$ cat config.mk
export PLATFORM = asap7
export DESIGN_NAME = mc_write_engine
export DESIGN_NICKNAME = d
export VERILOG_FILES = /design/src/rtl/tswitch_pkg.sv /design/src/rtl/mc_write_engine.sv
export SDC_FILE = /design/constraint.sdc
export NUM_CORES = 1
export LEC_CHECK = 0
export ABC_AREA = 1
export ABC_CLOCK_PERIOD_IN_PS = 370
export BUFFER_PORTS_ARGS = -buffer_cell BUFx2_ASAP7_75t_R
export CAP_MARGIN = 40
export CORE_MARGIN = 2
export CORE_UTILIZATION = 53
export CORNER = TC
export DETAILED_ROUTE_END_ITERATION = 10
export PLACE_DENSITY = 0.82
export SLEW_MARGIN = 20
export SYNTH_ARGS = -nofsm -noshare
export SYNTH_HDL_FRONTEND = slang
export SYNTH_SLANG_ARGS = --single-unit
$ cat constraint.sdc
# times in ps, capacitances in fF
create_clock -name clk -period 370 [get_ports clk]
set_input_delay 37 -clock clk [delete_from_list [all_inputs] [get_ports clk]]
set_output_delay 37 -clock clk [all_outputs]
set_load 1 [all_outputs]
$ cat src/rtl/tswitch_pkg.sv
// Shared switch-wide widths for the memory write path and request tagging.
package tswitch_pkg;
  localparam int ADDR_WIDTH = 16;
  localparam int DATA_WIDTH = 32;
  localparam int TAG_WIDTH  = 8;
endpackage

$ cat src/rtl/mc_write_engine.sv
// Multicast write engine: fans one accepted request out to every member port,
// gathers per-port write acks, and reports completion or timeout abort.
//
// state    | meaning
// ---------+-------------------------------------------------------------
// IDLE     | ready for a request; latches it on valid&ready
// ISSUE    | drives mem_wr_valid for ports still awaiting their handshake
// WAIT_ACK | all writes issued; collecting the remaining acks
// DONE     | one-cycle mc_done pulse (mc_error set on timeout abort)
module mc_write_engine
  import tswitch_pkg::*;
#(
  parameter int NUM_PORTS      = 4,
  parameter int PORT_BITS      = $clog2(NUM_PORTS),
  parameter int TIMEOUT_CYCLES = 255
) (
  input  logic                  clk,
  input  logic                  rst_n,
  input  logic                  mc_req_valid,
  output logic                  mc_req_ready,
  input  logic [NUM_PORTS-1:0]  mc_req_mask,
  input  logic [ADDR_WIDTH-1:0] mc_req_addr,
  input  logic [DATA_WIDTH-1:0] mc_req_data,
  input  logic [TAG_WIDTH-1:0]  mc_req_tag,
  input  logic [PORT_BITS-1:0]  mc_req_src_port,
  output logic [NUM_PORTS-1:0]  mem_wr_valid,
  input  logic [NUM_PORTS-1:0]  mem_wr_ready,
  output logic [ADDR_WIDTH-1:0] mem_wr_addr,
  output logic [DATA_WIDTH-1:0] mem_wr_data,
  input  logic [NUM_PORTS-1:0]  mem_wr_ack,
  output logic                  mc_done,
  output logic [TAG_WIDTH-1:0]  mc_done_tag,
  output logic [PORT_BITS-1:0]  mc_done_src_port,
  output logic                  mc_error,
  output logic                  busy
);

  localparam int CNT_W = $clog2(TIMEOUT_CYCLES + 1);

  typedef enum logic [1:0] {IDLE, ISSUE, WAIT_ACK, DONE} state_t;

  state_t                state, state_nxt;
  logic [ADDR_WIDTH-1:0] addr_q;
  logic [DATA_WIDTH-1:0] data_q;
  logic [TAG_WIDTH-1:0]  tag_q;
  logic [PORT_BITS-1:0]  src_q;
  logic [NUM_PORTS-1:0]  issue_pend, issue_nxt;
  logic [NUM_PORTS-1:0]  ack_pend, ack_nxt;
  logic [NUM_PORTS-1:0]  hs, ack_acc;
  logic [CNT_W-1:0]      to_cnt, to_nxt;
  logic                  err_q, err_nxt;
  logic                  accept, progress, timeout;

  assign mc_req_ready     = (state == IDLE);
  assign busy             = (state != IDLE);
  assign mem_wr_valid     = (state == ISSUE) ? issue_pend : '0;
  assign mc_done          = (state == DONE);
  assign mc_error         = (state == DONE) && err_q;
  assign mem_wr_addr      = addr_q;
  assign mem_wr_data      = data_q;
  assign mc_done_tag      = tag_q;
  assign mc_done_src_port = src_q;

  always_comb begin
    state_nxt = state;
    issue_nxt = issue_pend;
    ack_nxt   = ack_pend;
    to_nxt    = to_cnt;
    err_nxt   = err_q;
    hs        = '0;
    ack_acc   = '0;
    accept    = 1'b0;
    progress  = 1'b0;
    timeout   = 1'b0;

    case (state)
      IDLE: begin
        accept = mc_req_valid;
        if (accept) begin
          issue_nxt = mc_req_mask;
          ack_nxt   = mc_req_mask;
          to_nxt    = '0;
          err_nxt   = 1'b0;
          state_nxt = (mc_req_mask == '0) ? DONE : ISSUE;
        end
      end

      ISSUE, WAIT_ACK: begin
        hs        = mem_wr_valid & mem_wr_ready;
        // An ack only counts once that port's write was handshaken in an earlier cycle.
        ack_acc   = mem_wr_ack & ack_pend & ~issue_pend;
        issue_nxt = issue_pend & ~hs;
        ack_nxt   = ack_pend & ~ack_acc;
        progress  = (hs != '0) || (ack_acc != '0);
        to_nxt    = progress ? '0 : to_cnt + CNT_W'(1);
        timeout   = !progress && (to_cnt == CNT_W'(TIMEOUT_CYCLES - 1));

        if (ack_nxt == '0) begin
          state_nxt = DONE;
          err_nxt   = 1'b0;
        end else if (timeout) begin
          state_nxt = DONE;
          err_nxt   = 1'b1;
          issue_nxt = '0;
          ack_nxt   = '0;
        end else if (state == ISSUE && issue_nxt == '0) begin
          state_nxt = WAIT_ACK;
        end
      end

      DONE: begin
        state_nxt = IDLE;
      end

      default: begin
        state_nxt = IDLE;
      end
    endcase
  end

  always_ff @(posedge clk or negedge rst_n) begin
    if (!rst_n) begin
      state      <= IDLE;
      addr_q     <= '0;
      data_q     <= '0;
      tag_q      <= '0;
      src_q      <= '0;
      issue_pend <= '0;
      ack_pend   <= '0;
      to_cnt     <= '0;
      err_q      <= 1'b0;
    end else begin
      state      <= state_nxt;
      issue_pend <= issue_nxt;
      ack_pend   <= ack_nxt;
      to_cnt     <= to_nxt;
      err_q      <= err_nxt;
      if (accept) begin
        addr_q <= mc_req_addr;
        data_q <= mc_req_data;
        tag_q  <= mc_req_tag;
        src_q  <= mc_req_src_port;
      end
    end
  end

endmodule

==> results of run 1 <==
flip-flops by register name, indices dropped and copies added (netlist names):
name,flops
to_cnt,8
err_q,1
mem_wr_addr,16
mc_done_src_port,2
ack_pend,4
state,2
issue_pend,4
mem_wr_data,32
mc_done_tag,8
area by class of cell:
| cell class | instances | area share, % |
|---|---|---|
| clock buffer | 12 | 1.45 |
| timing repair buffer | 264 | 23.9 |
| tap | 76 | 2.65 |
| sequential | 77 | 34.9 |
| clock inverter | 4 | 0.419 |
| tie | 77 | 4.03 |
| multi-input combinational | 235 | 28.2 |
| inverter | 84 | 4.47 |
critical path: stages, from the launching register on:
cell,delay (ps)
DFFASRHQNx1,90
INVx3,19
NOR2x2,37
NAND3x1,21
NAND2x1,30
NOR3x2,33
NAND2x2,41
OAI21x1,19
AOI21x1,14
path summary, 6_finish.rpt:
path | startpoint | to | slack (ps) | depth (start not counted)
min reg2reg | to_cnt[7]$_DFFE_PN0P_ | to_cnt[7]$_DFFE_PN0P_ | 66 | 1
min | mc_req_mask[0] | ack_pend[0]$_DFFE_PN0P_ | 6 | 4
max | state[1]$_DFFE_PN0P_ | issue_pend[1]$_DFFE_PN0P_ | 45 | 8
max in group asynchronous | rst_n | issue_pend[2]$_DFFE_PN0P_ | 295 | 5
max reg2reg | state[1]$_DFFE_PN0P_ | issue_pend[1]$_DFFE_PN0P_ | 45 | 8
min in group asynchronous | rst_n | mem_wr_addr[7]$_DFFE_PN0P_ | 8 | 4
cell families (layout without fill, tap and decap cells):
family | Yosys count | after routing
DFF | 77 | 77
AOI/OAI and AO/OA | 94 | 94
xor gates and xnor gates | 8 | 8
other | 1 | 77
and+or+nand+nor | 133 | 133
buffers and inverters | 102 | 364
stage by stage:
stage	total power, mW	util, %	hold WS (ps)	instances
after floorplan	1.07	-	15.8	491
after global placement	1.23	68.4	61.7	693
after detailed placement	1.25	69.0	54.5	695
after CTS	1.41	76.5	0.113	799
after global routing	1.48	78.5	0.678	829
final	1.43	78.5	5.50	829
metal layers:
| layer | vias up | GRT usage (%) |
|---|---|---|
| M4 | 87 | 3.53 |
| M3 | 437 | 16.7 |
| M5 | 0 | 3.10 |
| M1 | 1854 | - |
| M7 | - | 0 |
| M6 | 0 | 0 |
| M2 | 2512 | 18.2 |
synth_stat cells, types with 3 or more instances:
cell,number
AND2x2,12
AND3x1,4
AO21x1,64
AO32x1,4
AOI21x1,9
BUFx2,13
DFFASRHQNx1,77
INVx1,82
NAND2x1,14
NAND2x2,4
NAND3x1,7
NOR2x1,85
OA21x2,6
OAI21x1,8
OAI22x1,3
XNOR2x2,3
XOR2x2,5
power groups by stage:
stage / combinational, mW / clock [mW] / sequential (mW)
floorplan: 0.592 / 0 / 0.481
global placement: 0.741 / 0 / 0.492
finish: 0.790 / 0.149 / 0.491
global route: 0.831 / 0.157 / 0.497
CTS: 0.773 / 0.149 / 0.485
detailed placement: 0.754 / 0 / 0.494
==> flow_metrics.tcl, run 1 <==
set metrics [dict create \
    dr.pass1.iters 4 \
    cts_tree "built" \
    hold_path.class "in -> reg" \
    die_y_um 14.5 \
    relSlewSlack_pct 60.7 \
    layout_setup_ws_ps 45.3 \
    die_area_sq_um 209 \
    p_int_mw 0.818 \
    ios 139 \
    drc 0 \
    synth.avg_cell_area_sq_um 0.140 \
    drt-initial-drc-count 166 \
    maxCapViolCount 0 \
    wirelength_m2_um 525 \
    cts-root-buf "BUFx2" \
    synth_comb_area_leader "simple AND/OR/NAND/NOR gates" \
    initial_core_util_pct 54.6 \
    netlist_instances 415 \
    path_max_fanout 12 \
    ys_ff_latch 77 \
    multiInputGateArea_sq_um 23.5 \
    async_flop_share_pct 100 \
    hold_viol 0 \
    fill_cells 435 \
    finalNetCount 821 \
    first_global_vias 4443 \
    power_leakage_nw 54.8 \
    grt_max_degree 87 \
    outcome "completed" \
    worstPathArrival_ps 373 \
    switching_share_pct 42.8 \
    required_ps 419 \
    portBuffers 138 \
    cts_post_setup_buffers_inserted 0 \
    seq_area_frac_synth_pct 50.2 \
    combPwrFrac_pct 55.2 \
    synth_compound_area_share_pct 15.7 \
    finClkSkew_ps 6.89 \
    clock_latency_ps 67 \
    grt_use_total_pct 8.47 \
    register_area_sq_um 29.2 \
    cts.sinks 77 \
    synth-adder-area-share_pct 0 \
    netlist_area_sq_um 58.1 \
    synthTopCellsByArea "DFFASRHQNx1, NOR2x1, AO21x1" \
    vias 4890 \
    drtAntennaViolNets 0 \
    rsz0062_at_grt "false" \
    most-common-layout-cells "BUFx2, NOR2x1, INVx1" \
    clockBufferDepth 2 \
    synthXorXnorAreaFrac_pct 2.21 \
    wire_per_inst_um 1.94 \
    fin_crit_sh_pct 87.8 \
    area_growth_pct 43.7 \
    dr.max_layer_used "M5" \
    p_per_area_nw_per_um2 17100 \
    synthSimpleGateAreaFrac_pct 22.6 \
    synth_top_area_cell "DFFASRHQNx1" \
    design.core.area_sq_um 106 \
    worstSetupEndpointType "flip-flop" \
    worstSetupPathType "reg -> reg" \
    layout-drive-gt1-share_pct 42.1 \
    cts_buffers 9 \
    tightest_slew_ps 126 \
    die_w_um 14.5 \
    mostFrequentLayoutCell "BUFx2" \
    clkSlewWorstSetupHoldPaths_ps 39 \
    synth_ff_type "DFFASRHQNx1" \
    start_kind "flip-flop" \
    post_cts_resized 0 \
    tns_ps 0 \
    pwr-share-clk_pct 10.4 \
    postRouteWirelength_um 1610 \
    final_area_sq_um 83.5 \
    p_sw_mw 0.612 \
    grt_overflow 0 \
    antenna_cells 0 \
    peakVddDrop_v 0.00836 \
    dp_hpwl_um 1040 \
    grt_pass1_wl_um 2300 \
    gp_congestion 0.528 \
    synth_top_area_share_pct 50.2 \
    routed_via_density 5.90 \
    post_dp_cell_area_sq_um 73.4 \
    max_freq_mhz 3080 \
    cts.htree.levels 3 \
    synth_cell_types 27 \
    final_max_slew_viol_count 0 \
    fin_crit_ps 325 \
    wl_m4_um 214 \
    pre_cts_slack_ps 50.3 \
    fp-row-count 38 \
    seq_power_share_pct 34.3 \
    yosysWarnings 1 \
    holdBufCountCts 88 \
    setup_viol 0 \
    wl_m3_um 773 \
]
Note: power is estimated with default switching activity, not from simulation.
==> run 2: changes to the inputs <==
--- a/config.mk
+++ b/config.mk
@@ -9,6 +9,7 @@
 export ABC_CLOCK_PERIOD_IN_PS = 370
 export BUFFER_PORTS_ARGS = -buffer_cell BUFx2_ASAP7_75t_R
 export CAP_MARGIN = 40
+export CORE_ASPECT_RATIO = 2
 export CORE_MARGIN = 2
 export CORE_UTILIZATION = 53
 export CORNER = TC
==> flow_metrics.tcl, run 2 (synthesis gave the netlist of run 1 again) <==
set metrics [dict create \
    cts_post_setup_buffers_inserted 0 \
    place_inst 724 \
    mostFrequentLayoutCell "BUFx2" \
    routed_via_density 5.64 \
    maxCapViolCount 0 \
    drtAntennaViolNets 0 \
    max_freq_mhz 3090 \
    required_ps 414 \
    whs_path_depth 3 \
    vias 4502 \
    largest_reg_flops 32 \
    cts_tree "built" \
    final_max_slew_viol_count 0 \
    grt_overflow 0 \
    layout-drive-gt1-share_pct 36.8 \
    postRouteWirelength_um 1470 \
    holdBufCountCts 59 \
    die_w_um 11.4 \
    ios 139 \
    drt-initial-drc-count 125 \
    setup_viol 0 \
    grt_max_degree 83 \
    fp-row-count 54 \
    initial_core_util_pct 54.3 \
    portBuffers 138 \
    peakVddDrop_v 0.00439 \
    final_cells 798 \
    clkSlewWorstSetupHoldPaths_ps 24 \
    design.core.area_sq_um 107 \
    cts-root-buf "BUFx4" \
    worstSetupPathType "reg -> reg" \
    die_area_sq_um 215 \
    first_global_vias 4460 \
    clock_latency_ps 62 \
    r2r_setup_slack_ps 46 \
    worstPathArrival_ps 367 \
    grt_pass1_wl_um 2300 \
    antenna_cells 0 \
    fin_crit_ps 324 \
    area_growth_pct 37.0 \
    tightest_slew_ps 176 \
    finClkSkew_ps 4.00 \
    most-common-layout-cells "BUFx2, NOR2x1, INVx1" \
    wire_per_inst_um 1.84 \
    hold_path.class "in -> reg" \
    power_leakage_nw 50.0 \
    drc 0 \
    r2r_cells 8 \
    p_per_area_nw_per_um2 17900 \
    relSlewSlack_pct 45.1 \
    cts.sinks 77 \
    clockBufferDepth 2 \
    tns_ps 0 \
    finalNetCount 759 \
    dp_hpwl_um 1160 \
    cts.htree.levels 3 \
    rsz0062_at_grt "false" \
    die_y_um 18.8 \
    worstSetupEndpointType "flip-flop" \
    outcome "completed" \
    hold_viol 0 \
    cts_buffers 9 \
    gp_congestion 0.574 \
    post_cts_resized 0 \
    path_max_fanout 12 \
    start_kind "flip-flop" \
    dr.pass1.iters 4 \
    grt_use_total_pct 8.27 \
    fin_crit_sh_pct 87.5 \
]
-- run 2: cell types whose count changed in the layout (fill, tap and decap cells not counted), sizes merged --
cell / change
BUF: -61
INV: -2
-- run 2: worst paths after layout --
path                                  startpoint                     endpoint
max                         state[1]$_DFFE_PN0P_    issue_pend[2]$_DFFE_PN0P_
min                              mc_req_data[18]  mem_wr_data[18]$_DFFE_PN0P_
max reg2reg                 state[1]$_DFFE_PN0P_    issue_pend[2]$_DFFE_PN0P_
min reg2reg                to_cnt[7]$_DFFE_PN0P_        to_cnt[7]$_DFFE_PN0P_
max in group asynchronous                  rst_n        to_cnt[6]$_DFFE_PN0P_
min in group asynchronous                  rst_n  mem_wr_data[21]$_DFFE_PN0P_
-- run 2: layout make-up --
| cell class | count | area, sq um |
|---|---|---|
| sequential | 77 | 29.2 |
| fill | 520 | 27.5 |
| multi-input combinational | 235 | 23.5 |
| timing repair buffer | 202 | 14.9 |
| inverter | 84 | 3.73 |
| tie | 77 | 3.37 |
| tap | 108 | 3.15 |
| clock buffer | 13 | 1.57 |
| clock inverter | 2 | 0.175 |
-- run 2: layer usage --
metal  GRT usage [%]  routed length, um
M2              14.1                427
M3              18.5                792
M4              3.11                137
M5              4.36                112
M6                 0                  0
M7                 0                  0
-- run 2: stage by stage --
step           instance area (sq um)  setup WS (ps)  hold slack [ps]  power, mW  util (%)
2_1_floorplan                   61.5           85.8             15.8       1.07         -
3_3_place_gp                    73.6           55.5             61.7       1.24      68.7
3_5_place_dp                    73.6           47.1             62.0       1.25      68.7
4_1_cts                         79.6           49.3             7.13       1.42      74.4
5_1_grt                         79.6           35.8             5.04       1.48      74.4
6_report                        79.6           46.1             8.89       1.42      74.4
-- run 2: where the power goes --
group / internal (mW) / switching [mW]
sequential: 0.398 / 0.0910
clock: 0.0806 / 0.0808
combinational: 0.352 / 0.421
-- run 2: worst max-delay path, stage by stage, from the launching register on --
cell and delay [ps]:
DFFASRHQNx1 86, INVx3 19, NOR2x2 37, NAND3x1 21, NAND2x1 30, NOR3x2 32, NAND2x2 42, OAI21x1 19
AOI21x1 14
